### src/rtl/branch_predictor.sv
// Bimodal branch predictor: untagged table of 2-bit saturating counters,
// misprediction recovery PC, and saturating branch/misprediction statistics.
module branch_predictor #(
   parameter int IDX_BITS = 4
) (
   input  logic        clk,
   input  logic        rst_n,
   input  logic [31:0] fetch_pc,
   output logic        prediction,
   input  logic        ex_valid,
   input  logic        ex_branch,
   input  logic        ex_taken,
   input  logic        ex_pred,
   input  logic [31:0] ex_pc,
   input  logic [31:0] ex_target,
   input  logic        hlt,
   output logic        wrong,
   output logic [31:0] correct_pc,
   output logic [15:0] br_count,
   output logic [15:0] mp_count
);

   localparam int ENTRIES = 1 << IDX_BITS;

   localparam logic [1:0] WEAK_NT   = 2'b01;
   localparam logic [1:0] STRONG_T  = 2'b11;
   localparam logic [1:0] STRONG_NT = 2'b00;

   logic [1:0]          pht_q [ENTRIES];
   logic [1:0]          pht_d [ENTRIES];
   logic [15:0]         br_count_q;
   logic [15:0]         br_count_d;
   logic [15:0]         mp_count_q;
   logic [15:0]         mp_count_d;

   logic [IDX_BITS-1:0] fetch_idx;
   logic [IDX_BITS-1:0] ex_idx;
   logic                resolve;
   logic [1:0]          ex_ctr;
   logic [1:0]          ex_ctr_next;
   logic [31:0]         ex_pc_plus4;

   assign fetch_idx = fetch_pc[IDX_BITS+1:2];
   assign ex_idx    = ex_pc[IDX_BITS+1:2];

   // Lookup reads the registered table only: no same-cycle bypass.
   assign prediction = pht_q[fetch_idx][1];

   assign resolve     = ex_valid & ex_branch & ~hlt;
   assign wrong       = resolve & (ex_pred != ex_taken);
   assign ex_pc_plus4 = ex_pc + 32'd4;
   assign correct_pc  = (wrong && ex_taken) ? ex_target : ex_pc_plus4;

   assign ex_ctr = pht_q[ex_idx];

   always_comb begin
      ex_ctr_next = ex_ctr;
      if (ex_taken) begin
         if (ex_ctr != STRONG_T) ex_ctr_next = ex_ctr + 2'd1;
      end else begin
         if (ex_ctr != STRONG_NT) ex_ctr_next = ex_ctr - 2'd1;
      end
   end

   always_comb begin
      for (int i = 0; i < ENTRIES; i++) pht_d[i] = pht_q[i];
      if (resolve) pht_d[ex_idx] = ex_ctr_next;
   end

   always_comb begin
      br_count_d = br_count_q;
      mp_count_d = mp_count_q;
      if (resolve && br_count_q != 16'hFFFF) br_count_d = br_count_q + 16'd1;
      if (wrong && mp_count_q != 16'hFFFF) mp_count_d = mp_count_q + 16'd1;
   end

   always_ff @(posedge clk or negedge rst_n) begin
      if (!rst_n) begin
         for (int i = 0; i < ENTRIES; i++) pht_q[i] <= WEAK_NT;
         br_count_q <= '0;
         mp_count_q <= '0;
      end else begin
         for (int i = 0; i < ENTRIES; i++) pht_q[i] <= pht_d[i];
         br_count_q <= br_count_d;
         mp_count_q <= mp_count_d;
      end
   end

   assign br_count = br_count_q;
   assign mp_count = mp_count_q;

endmodule

### config.mk
export PLATFORM = ihp-sg13g2
export DESIGN_NAME = branch_predictor
export DESIGN_NICKNAME = d
export VERILOG_FILES = /design/src/rtl/branch_predictor.sv
export SDC_FILE = /design/constraint.sdc
export NUM_CORES = 1
export LEC_CHECK = 0
export ABC_AREA = 1
export BUFFER_PORTS_ARGS = -buffer_cell sg13g2_buf_1
export CORE_MARGIN = 25
export CORE_UTILIZATION = 35
export CTS_CLUSTER_SIZE = 6
export DETAILED_ROUTE_END_ITERATION = 10
export MAX_ROUTING_LAYER = Metal4
export SLEW_MARGIN = 20
export SYNTH_ARGS = -nofsm -noshare
export SYNTH_HDL_FRONTEND = slang
export SYNTH_SLANG_ARGS = --single-unit
### constraint.sdc
create_clock -name clk -period 1.98 [get_ports clk]
set_input_delay 0.099 -clock clk [delete_from_list [all_inputs] [get_ports clk]]
set_output_delay 0.099 -clock clk [all_outputs]
set_load 0.01 [all_outputs]
---- Yosys cells after proc, flatten, opt, wreduce, memory -nomap -nowiden ----
Index checks and enable logic that the tools add are counted.
W data, S select, Z words.
word-level totals
  register bits ........................... 64
  input bits .............................. 103
  output and inout port bits .............. 66
  word-level logic and storage cells ...... 54
cells by class
  add/sub/neg operators ................... 5
  $lt $le $gt $ge ......................... 3
  equal/unequal tests ..................... 4
  multiplexer cells ....................... 13
  bitwise gates (word level) .............. 6
  reduce and logical (&&, ||, !) cells .... 5
operators with widths
  kind                     number
  $add A16 B1 Y16 const B  2
  $add A32 B3 Y32 const B  1
  $bwmux W32               1
  $mux W32                 1
  $ne A16 B16 Y1 const B   2
  $bmux W2 S4              2
  $mux W2                  8
  $ge A5 B5 Y1 const B     2
  $not A4 Y5               2
  $demux W2 S4             1
  $lt A5 B1 Y1 const B     1
  $logic_and A1 B1 Y1      4
  $and A1 B1 Y1            3
  $add A2 B1 Y2 const B    1
  $ne A2 B2 Y1 const B     1
  $reduce_bool A2 Y1       1
  $sub A2 B1 Y2 const B    1
  $ne A1 B1 Y1             1
  $not A1 Y1               1

---- Longest topological paths before layout ----
Gate-level depths: netlist of run 1.
  word-level depth ........................ 8
  mapped depth ............................ 19
  depth with buffers taken out ............ 18

---- Worst setup path after synthesis of run 1 ----
OpenSTA, ideal clock, no wires.
  path kind ............................... flip-flop to flip-flop
  start ................................... register mp_count_q[0], in the netlist mp_count[0]
  end ..................................... register mp_count_q[1], in the netlist mp_count[1]
  data arrival time ....................... 1.637 ns
  required time ........................... 1.859 ns
  path slack .............................. 0.221 ns
  cell stages (with the launch flop) ...... 20
  buffers on the path ..................... 1
  clock period less this slack ............ 1.759 ns
  cell sequence ........................... dfrbpq_1 > nand3_1 > nand2b_1 > inv_1 > nand2_1 > nor2_1 > nand2_1 > nor2b_1 > nand2_1 > nor2b_1 > nand2_1 > nor2_1 > nand2_1 > nor2_1 > nand3_1 > nand2_1 > buf_4 > inv_2 > nand3_1 > nor2b_1
between the ends
  cells in the longest elaborated chain, start to end .. 2
RTL lines
  element                                                  line  RTL
  start: declaration                                       33    logic [15:0] mp_count_q;
  start signal: assignment                                 85    mp_count_q <= mp_count_d;
  branches (longest 2 deep; another with $add A16 B1 Y16)  n/a
Several ways; the timed one is not identified.
A chain may end at the register's enable or synchronous reset.

---- Worst setup path after layout of run 1 ----
  start ................................... input port ex_pc[2]
  end ..................................... output port correct_pc[31]
between the ends
  cells in the longest elaborated chain, start to end .. 2
RTL lines
  element             line  RTL
  start: declaration  14    input logic [31:0] ex_pc,
  $add A32 B3 Y32     51    assign ex_pc_plus4 = ex_pc + 32'd4;
  $mux W32            52    assign correct_pc = (wrong && ex_taken) ? ex_target : ex_pc_plus4;
  end: declaration    18    output logic [31:0] correct_pc,
Every way passes these cells.

==> impl_metrics.ini, run 1 <==
[global_routing]
antenna_found_initial = 0
grt_util_metal4_pct = 0.3293
grt_most_used_layer = Metal2
grt_overflow = 0
grt_use_metal2_pct = 14.21
grt_usage_pct = 9.149
grt_pass1_vias = 4147
grt_max_degree = 17
grt_pass1_wl_um = 27240
use_metal3_pct = 12.06

[clock_network]
cts_max_path_buffers = 2
tritoncts = built
path_clk_slew_ns = 0.03
cts.htree.levels = 4
clkSinkCount = 64
clock-root-buffer = buf_8
postCtsHoldBufs = 0
insertion_delay_ns = 0.29
cts_buffers = 17

[synthesis]
synthDistinctLibCells = 28
syn_nets = 617
yosysSeqAreaShare_pct = 44.61
syn_avg_cell_area_um2 = 13.68
synth_cells = 514
syn_area_um2 = 7029
yosys_warnings = 1
ys_seq_elements = 64

[run]
maxCapViolCount = 0

[cells_and_area]
antenna_cells = 0
layout_common_cells = buf_1 (184), nand2_1 (104), dfrbpq_1 (64)
final_core_util_pct = 46.64
multi_input_area_um2 = 3493
ff_latch_area_um2 = 3135
final_common_cell = buf_1
layout-drive-gt1-share_pct = 8.169
fin_nets = 815
fillers = 1221
syn2layout_area_growth_pct = 30.98

[placement]
dp_hpwl_um = 15030
port_buffers = 140
gp_congestion = 0.8196
preCtsSetupSlack_ns = 0.03538

[detailed_routing]
drc_errors = 0
vias = 4012
routed_wl_um = 18010
first_pass_iters = 4
wl_per_cell_um = 25.36
vias_per_cell = 5.651
drt-initial-drc-count = 226
ant_nets = 0

[setup_path]
cpMaxStageDelayCell = nand4_1
worstPathArrival_ns = 1.78
rrSetupSlack_ns = 0.18
worstSetupEndpointType = output pin
crit_start = ex_pc[2]
worst-path-buf-inv = 4
cpPeakStageDelay_ns = 0.18
r2r_start = mp_count[1]$_DFFE_PN0P_
rr_worst_depth = 18
worstPathRequired_ns = 1.88
worst-setup-path-type = input port to output pin
path_delay_family = simple AND/OR/NAND/NOR gates
crit_chain = buf_2 -> nand2_2 -> nor2_2 -> nand4_1 -> nor3_2 -> nand4_1 -> nor3_2 -> nand4_1 -> buf_2 -> nor4_2 -> buf_2 -> nand4_1 -> nand3_1 -> nand2_1 -> buf_2
crit_path_max_fanout = 3
r2r_end = mp_count[9]$_DFFE_PN0P_
critPathLaunchType = input port

[pwr]
power.leakage_nw = 702.1
power_mw = 4.181
power_density_nw_per_um2 = 454.1
vdd_drop_max_v = 0.007161

[die]
ios = 169
taps = 0
dieArea_um2 = 36750
chipWidth_um = 191.7
core_area_um2 = 19740
initial_core_util_pct = 35.61
die_h_um = 191.7
row_count = 37

[sta]
fmax_mhz = 532.6
fin_crit_sh_pct = 94.83
hold_viol = 0
slew_headroom_pct = 86.46
setup_viol = 0
rsz0062_at_grt = true
drv_fanout = 1
drv_slew = 0
fin_skew_ns = 0.002812
worst_slack_ns = 0.1025
period_minus_slack_ns = 1.878
worstMarginPinSlew_ns = 0.3394

[status]
status = finished with violations
violations = fanout limit

[min_path]
hp-class = input port to async pin
==> cells in the mapped netlist, drive strengths merged <==
| cell type | number | area [um2] |
|---|---|---|
| mux2 | 2 | 36.29 |
| dfrbpq | 64 | 3135 |
| a21o | 7 | 88.91 |
| nor4 | 2 | 32.66 |
| xnor2 | 26 | 377.4 |
| nand2b | 9 | 81.65 |
| nor3 | 12 | 130.6 |
| nand4 | 6 | 65.32 |
| nand2 | 116 | 852.8 |
| buf | 16 | 130.6 |
| xor2 | 8 | 116.1 |
| nand3 | 17 | 154.2 |
| or4 | 1 | 14.52 |
| nand3b | 1 | 12.70 |
| and2 | 1 | 9.072 |
| a22oi | 17 | 184.4 |
| inv | 60 | 332.0 |
| and3 | 1 | 12.70 |
| nor2b | 11 | 99.79 |
| o21ai | 48 | 435.5 |
| nor2 | 51 | 381.0 |
| a21oi | 38 | 344.7 |
==> worst max-delay path by stage <==
stage,to,slack [ns],cells past startpoint
floorplan,mp_count[1]$_DFFE_PN0P_,0.22,19
global placement,br_count[3]$_DFFE_PN0P_,0.05,18
detailed placement,br_count[3]$_DFFE_PN0P_,0.04,18
CTS,br_count[3]$_DFFE_PN0P_,0.006,18
global route,mp_count[3]$_DFFE_PN0P_,-0.04,18
finish,correct_pc[31],0.10,15
==> worst register-to-register path, delay by kind of cell, from the launching register on <==
| kind | cells | stage delay [ns] |
|---|---|---|
| flops | 1 | 0.21 |
| simple gates | 15 | 1.20 |
| buf+inv | 2 | 0.19 |
| xor+xnor | 1 | 0.09 |
==> what timing repair did <==
item	4_1_cts	5_1_grt
resized for setup	0	30
setup buffers	0	10
endpoints found under the setup margin	0	36
==> logic make-up after synthesis <==
logic type	Yosys count	synth area share, %
AO/OA/AOI/OAI	110	14.99
XOR/XNOR	34	7.022
flip-flops	64	44.61
buffers and inverters	76	6.583
multiplexers	2	0.5163
AND/OR/NAND/NOR	228	26.28
==> layer usage <==
metal	part of all wire, %	wire length (um)	up-vias
Metal1	-	-	2114
Metal2	43	7731	1808
Metal3	53	9571	90
Metal4	3.9	704	0
Metal5	0	0	-
==> sequential cells by signal, summed over array words and instances, names as in the netlist <==
register,count
mp_count,16
br_count,16
pht_q,32
==> where the power goes <==
group | internal, mW | switching, mW
combinational | 0.200 | 0.277
sequential | 1.98 | 0.0744
clock | 1.21 | 0.446
==> final cells by class <==
cell class,instances,share of cell area (%)
Timing Repair Buffer,195,16.22
Inverter,60,3.646
Multi-Input combinational cell,374,37.94
Clock buffer,17,8.140
Sequential cell,64,34.06
==> stage by stage <==
step | setup TNS [ns] | area, um2 | instances | hold slack, ns
6_report | 0 | 9206 | 710 | 0.09895
5_1_grt | -0.2900 | 9206 | 710 | 0.1004
4_1_cts | 0 | 8990 | 700 | 0.1003
3_5_place_dp | 0 | 8241 | 683 | 0.2793
3_3_place_gp | 0 | 8241 | 683 | 0.2754
2_1_floorplan | 0 | 7029 | 514 | 0.1960
(Power assumes the default switching activity.)
==> inputs of run 2 (changes only) <==
--- a/config.mk
+++ b/config.mk
@@ -6,11 +6,11 @@
 export NUM_CORES = 1
 export LEC_CHECK = 0
 export ABC_AREA = 1
-export BUFFER_PORTS_ARGS = -buffer_cell sg13g2_buf_1
 export CORE_MARGIN = 25
 export CORE_UTILIZATION = 35
 export CTS_CLUSTER_SIZE = 6
 export DETAILED_ROUTE_END_ITERATION = 10
+export DONT_BUFFER_PORTS = 1
 export MAX_ROUTING_LAYER = Metal4
 export SLEW_MARGIN = 20
 export SYNTH_ARGS = -nofsm -noshare
==> run 2 against run 1 <==
Effect of this change: register-to-register slack gained 0.03 ns; the flow still finishes with violations (fanout limit); total power fell by 1.7%; via count down 9.5%; maximum frequency is 2.6% higher; critical path depth decreased by 2; combinational power down 19%; sequential cell count stayed put; utilization down 5.4 points; largest power group unchanged; sequential power barely moved; worst setup slack improved by 0.048 ns.
==> impl_metrics.ini, run 2 (same netlist as run 1, synthesis figures left out) <==
[setup_path]
path_delay_family = simple AND/OR/NAND/NOR gates
crit_chain = nand2_2 -> nor2_2 -> nand4_1 -> nor3_2 -> nand4_1 -> nor3_2 -> nand4_1 -> buf_4 -> nor3_2 -> buf_1 -> a21oi_1 -> nor3_1 -> a21o_1
cpMaxStageDelayCell = nand4_1
worstPathArrival_ns = 1.73
worstSetupEndpointType = output pin
worstPathRequired_ns = 1.88
crit_path_max_fanout = 4
critPathLaunchType = input port
worst-path-buf-inv = 2
worst-setup-path-type = input port to output pin
cpPeakStageDelay_ns = 0.20

[sta]
worstMarginPinSlew_ns = 0.3960
period_minus_slack_ns = 1.830
drv_slew = 0
setup_viol = 0
fin_skew_ns = 0.002924
slew_headroom_pct = 84.20
hold_viol = 0
fmax_mhz = 546.5
drv_fanout = 1
fin_crit_sh_pct = 92.42

[cells_and_area]
fin_nets = 677
largest_reg_flops = 32
fillers = 1242
multi_input_area_um2 = 3495
layout_common_cells = nand2_1 (106), dfrbpq_1 (64), inv_1 (57)
syn2layout_area_growth_pct = 15.95
final_common_cell = nand2_1
regMostFlops = pht_q
final_cells = 572
antenna_cells = 0
ff_latch_area_um2 = 3135
layout-drive-gt1-share_pct = 8.916

[placement]
dpl.cell_count = 531
gp_congestion = 0.8739
dp_hpwl_um = 13370
port_buffers = 0

[clock_network]
cts.htree.levels = 4
insertion_delay_ns = 0.29
clock-root-buffer = buf_8
path_clk_slew_ns = 0.03
clkSinkCount = 64
cts_buffers = 17
cts_max_path_buffers = 2
tritoncts = built

[die]
row_count = 37
ios = 169
chipWidth_um = 191.7
taps = 0
initial_core_util_pct = 35.61
core_area_um2 = 19740
dieArea_um2 = 36750
die_h_um = 191.7

[pwr]
vdd_drop_max_v = 0.005038
power_density_nw_per_um2 = 504.3
power_mw = 4.110
power.leakage_nw = 760.8

[detailed_routing]
first_pass_iters = 4
ant_nets = 0
wl_per_cell_um = 29.92
vias = 3629
vias_per_cell = 6.344
drt-initial-drc-count = 149
drc_errors = 0
routed_wl_um = 17120

[status]
violations = fanout limit
status = finished with violations

[global_routing]
grt_usage_pct = 8.314
grt_overflow = 0
grt_pass1_wl_um = 24660
grt_pass1_vias = 3506
grt_max_degree = 65
antenna_found_initial = 0

[run]
maxCapViolCount = 0

[min_path]
hp-class = input port to register
## run 2: changes by cell type in the layout (fill, tap and decap cells not counted)
cell and delta:
a21oi_1 -1, nor2_2 +1, buf_2 -4, buf_1 -132, dlygate4sd3_1 +1, nand2_2 -2, buf_4 +1, buf_8 -4
a21oi_2 +1, nor2_1 -1, nand2_1 +2
## run 2: path summary, 6_finish.rpt
kind,from,end,slack (ns),cells after the start
setup / recovery,ex_pc[4],correct_pc[28],0.15,13
hold / removal,ex_taken,pht_q[10]$_DFFE_PN1P_,0.06,3
max in group asynchronous,rst_n,br_count[7]$_DFFE_PN0P_,0.72,5
setup reg to reg,mp_count[0]$_DFFE_PN0P_,mp_count[5]$_DFFE_PN0P_,0.21,18
hold reg to reg,pht_q[8]$_DFFE_PN1P_,pht_q[8]$_DFFE_PN1P_,0.29,2
min in group asynchronous,rst_n,pht_q[26]$_DFFE_PN1P_,0.70,3
## run 2: worst register-to-register path, delay by kind of cell (launching register included)
| kind | cells | stage delay, ns |
|---|---|---|
| XOR/XNOR | 1 | 0.10 |
| buffers and inverters | 2 | 0.17 |
| flip-flops | 1 | 0.18 |
| AND/OR/NAND/NOR | 15 | 1.21 |
## run 2: layer usage
layer   wire length [um]  GRT usage [%]
Metal5                 0              -
Metal4               441         0.1464
Metal3              9054          11.08
Metal2              7619          12.92
## run 2: cell type report
class                   count  area share (%)
repair buffers             57           5.343
clock buffers              17           9.194
inverters                  60           4.118
flip-flops and latches     64           38.47
multi-input cells         374           42.88
## run 2: metrics by stage
step	util [%]	worst slack [ns]	TNS [ns]	area (um2)	hold slack, ns
final	41.29	0.1501	0	8150	0.05957
after global routing	41.29	-0.007148	-0.007148	8150	0.06224
after CTS	40.04	0.05159	0	7904	0.05266
after detailed placement	36.16	0.05292	0	7138	0.2268
after global placement	36.16	0.09804	0	7138	0.2263
after floorplan	-	0.2215	0	7029	0.1960
## run 2: what timing repair did
item,CTS,global route
setup buffers,0,12
setup endpoints to repair,0,37
endpoints found under the hold margin,64,0
hold buffers,1,0
gates resized for setup,0,21
## run 2: power breakdown
part | switching, mW | internal (mW) | total [mW]
clock network | 0.459 | 1.21 | 1.67
registers | 0.0832 | 1.98 | 2.06
logic | 0.239 | 0.146 | 0.385
==> inputs of run 3 (changes only) <==
--- a/config.mk
+++ b/config.mk
@@ -5,14 +5,13 @@
 export SDC_FILE = /design/constraint.sdc
 export NUM_CORES = 1
 export LEC_CHECK = 0
-export ABC_AREA = 1
 export CORE_MARGIN = 25
 export CORE_UTILIZATION = 35
 export CTS_CLUSTER_SIZE = 6
 export DETAILED_ROUTE_END_ITERATION = 10
 export DONT_BUFFER_PORTS = 1
 export MAX_ROUTING_LAYER = Metal4
-export SLEW_MARGIN = 20
+export SLEW_MARGIN = 40
 export SYNTH_ARGS = -nofsm -noshare
 export SYNTH_HDL_FRONTEND = slang
 export SYNTH_SLANG_ARGS = --single-unit
==> run 3 against run 2 <==
Effect of this change: the flow still finishes with violations (fanout limit); total power up 2.3%; design area decreased by 0.11%; via count fell by 15%; clock skew increased by 0.0021 ns; register-to-register slack gained 0.37 ns; count of clock-buffer cells in the layout unchanged; first-iteration DRC count down 15%; synthesized area increased by 6.6%; critical endpoint is now correct_pc[27].
==> impl_metrics.ini, run 3 <==
[status]
status = finished with violations
violations = fanout limit

[setup_path]
worstPathRequired_ns = 1.88
worstPathArrival_ns = 1.37
worstSetupEndpointType = output pin
critPathLaunchType = input port
crit_path_max_fanout = 9
cpPeakStageDelay_ns = 0.23
cpMaxStageDelayCell = nor4_1
crit_chain = and4_1 -> nand4_1 -> buf_1 -> buf_1 -> nor4_1 -> xor2_1 -> mux2_1
worst-setup-path-type = input port to output pin
cpMostUsedCell = buf_1

[cells_and_area]
largest_reg_flops = 32
final_cells = 432
layout-drive-gt1-share_pct = 5.787
antenna_cells = 0
layout_common_cells = dfrbpq_1 (64), nand2_1 (54), xnor2_1 (39)
final_core_util_pct = 38.97
multi_input_area_um2 = 3955
fillers = 1258
syn2layout_area_growth_pct = 8.618
final_common_cell = dfrbpq_1
ff_latch_area_um2 = 3135
fin_nets = 537
regMostFlops = pht_q

[placement]
preCtsSetupSlack_ns = 0.5070
gp_congestion = 0.8452
port_buffers = 0
dp_hpwl_um = 13310
dpl.cell_count = 403

[die]
dieArea_um2 = 38550
chipWidth_um = 196.3
die_h_um = 196.3
taps = 0
row_count = 38
ios = 169
core_area_um2 = 20890
initial_core_util_pct = 35.88

[synthesis]
syn_avg_cell_area_um2 = 18.15
synth_most_common_cell = dfrbpq_1
yosysSeqAreaShare_pct = 41.83
synth-simple-area-share_pct = 20.82
synth_comb_area_leader = simple AND/OR/NAND/NOR gates
synth_xor_xnor_area_share_pct = 10.46
synth_ff_type = dfrbpq_1
synth_compound_area_share_pct = 4.913
yosys_warnings = 1
synthTopCellsByArea = dfrbpq_1 (42%), mux2_1 (9.0%), mux4_1 (7.6%)
synthMuxAreaShare_pct = 16.58
syn_area_um2 = 7495
ys_seq_elements = 64
synth_commonest_cells = dfrbpq_1 (64), nand2_1 (54), xnor2_1 (39)
syn_nets = 516
synthDistinctLibCells = 30
synth_top_area_share_pct = 41.83
synth_largest_area_cell = dfrbpq_1
synth_cells = 413

[clock_network]
clkSinkCount = 64
cts.htree.levels = 4
cts_resized = 0
cts_buffers = 17
path_clk_slew_ns = 0.03
postCtsSetupBuffers = 0
tritoncts = built
insertion_delay_ns = 0.29
cts_max_path_buffers = 2
clock-root-buffer = buf_8

[global_routing]
grt_overflow = 0
grt_pass1_wl_um = 24180
grt_max_degree = 65
grt_usage_pct = 7.885
grt_pass1_vias = 3151
antenna_found_initial = 0

[sta]
worstMarginPinSlew_ns = 0.4066
setup_viol = 0
hold_slack_ns = 0.02901
rsz0062_at_grt = false
worst_slack_ns = 0.5091
period_minus_slack_ns = 1.471
drv_fanout = 1
hold_viol = 0
fin_skew_ns = 0.005029
slew_headroom_pct = 83.79
drv_slew = 0
fmax_mhz = 679.9
tns_ns = 0
fin_crit_sh_pct = 74.29

[pwr]
comb_power_share_pct = 8.6
vdd_drop_max_v = 0.003686
power_density_nw_per_um2 = 516.7
p_sw_mw = 0.7615
power.internal_mw = 3.444
seqPwrFrac_pct = 51.9
switching_share_pct = 18.10
clkPwrFrac_pct = 39.5
power.leakage_nw = 846.1

[detailed_routing]
vias_per_cell = 7.127
drc_errors = 0
drt-initial-drc-count = 126
ant_nets = 0
wl_per_cell_um = 38.87
first_pass_iters = 4
routed_wl_um = 16790
vias = 3079

[min_path]
hp-class = input port to register

[run]
maxCapViolCount = 0
run 3: changes by cell type after synthesis, sizes merged, moves of 13 or more:
cell,change
nand2,-62
inv,-52
nor2,-42
mux2,+35
a21oi,-33
o21ai,-21
a22oi,-15
buf,+15
mux4,+15
nor4,+13
xnor2,+13
run 3: layout make-up:
| cell class | count | area share, % |
|---|---|---|
| Multi-Input combinational cell | 310 | 48.58 |
| Sequential cell | 64 | 38.51 |
| Clock buffer | 17 | 9.204 |
| Timing Repair Buffer | 33 | 3.165 |
| Inverter | 8 | 0.5349 |
run 3: through the flow:
| step | total power, mW | instance area [um2] |
|---|---|---|
| final | 4.206 | 8141 |
| after global routing | 4.349 | 8141 |
| after CTS | 4.240 | 8061 |
| after detailed placement | 2.541 | 7296 |
| after global placement | 2.522 | 7296 |
| after floorplan | 2.463 | 7495 |
run 3: critical path: cells and delay by family:
| family | cells | cell delay [ns] |
|---|---|---|
| buffers and inverters | 2 | 0.31 |
| muxes | 1 | 0.16 |
| xor gates and xnor gates | 1 | 0.16 |
| and+or+nand+nor | 3 | 0.63 |
run 3: worst paths after layout:
| kind | start | end | slack [ns] | cells after the start |
|---|---|---|---|---|
| min reg2reg | pht_q[4]$_DFFE_PN1P_ | pht_q[4]$_DFFE_PN1P_ | 0.32 | 1 |
| max reg2reg | pht_q[3]$_DFFE_PN0P_ | pht_q[12]$_DFFE_PN1P_ | 0.58 | 5 |
| max | ex_pc[4] | correct_pc[27] | 0.51 | 7 |
| min in group asynchronous | rst_n | pht_q[28]$_DFFE_PN1P_ | 0.57 | 3 |
| min | ex_pc[5] | pht_q[11]$_DFFE_PN0P_ | 0.03 | 2 |
| max in group asynchronous | rst_n | br_count[11]$_DFFE_PN0P_ | 0.84 | 5 |
run 3: cell families (layout without fill, tap and decap cells):
family	count (synthesis)	count (layout)
buffers and inverters	39	58
AOI/OAI and AO/OA	38	38
xor gates and xnor gates	54	54
and+or+nand+nor	166	166
muxes	52	52
DFF	64	64
run 3: power groups by stage:
stage / Clock [mW] / Sequential [mW] / Combinational, mW
global route: 1.74 / 2.21 / 0.399
global placement: 0 / 2.19 / 0.332
CTS: 1.69 / 2.19 / 0.361
detailed placement: 0 / 2.20 / 0.341
floorplan: 0 / 2.15 / 0.315
finish: 1.66 / 2.18 / 0.363
run 3: per-layer routing:
layer	track usage (%)	wire, um	vias up	share of wire, %
Metal5	-	0	-	0
Metal4	0	170	0	1.0
Metal3	10.14	8559	47	51
Metal2	12.87	8062	1455	48
Metal1	-	-	1577	-
run 3: timing repair:
| action | CTS | global route |
|---|---|---|
| hold endpoints to repair | 64 | 0 |
| setup endpoints to repair | 0 | 0 |
| hold buffers | 1 | 0 |
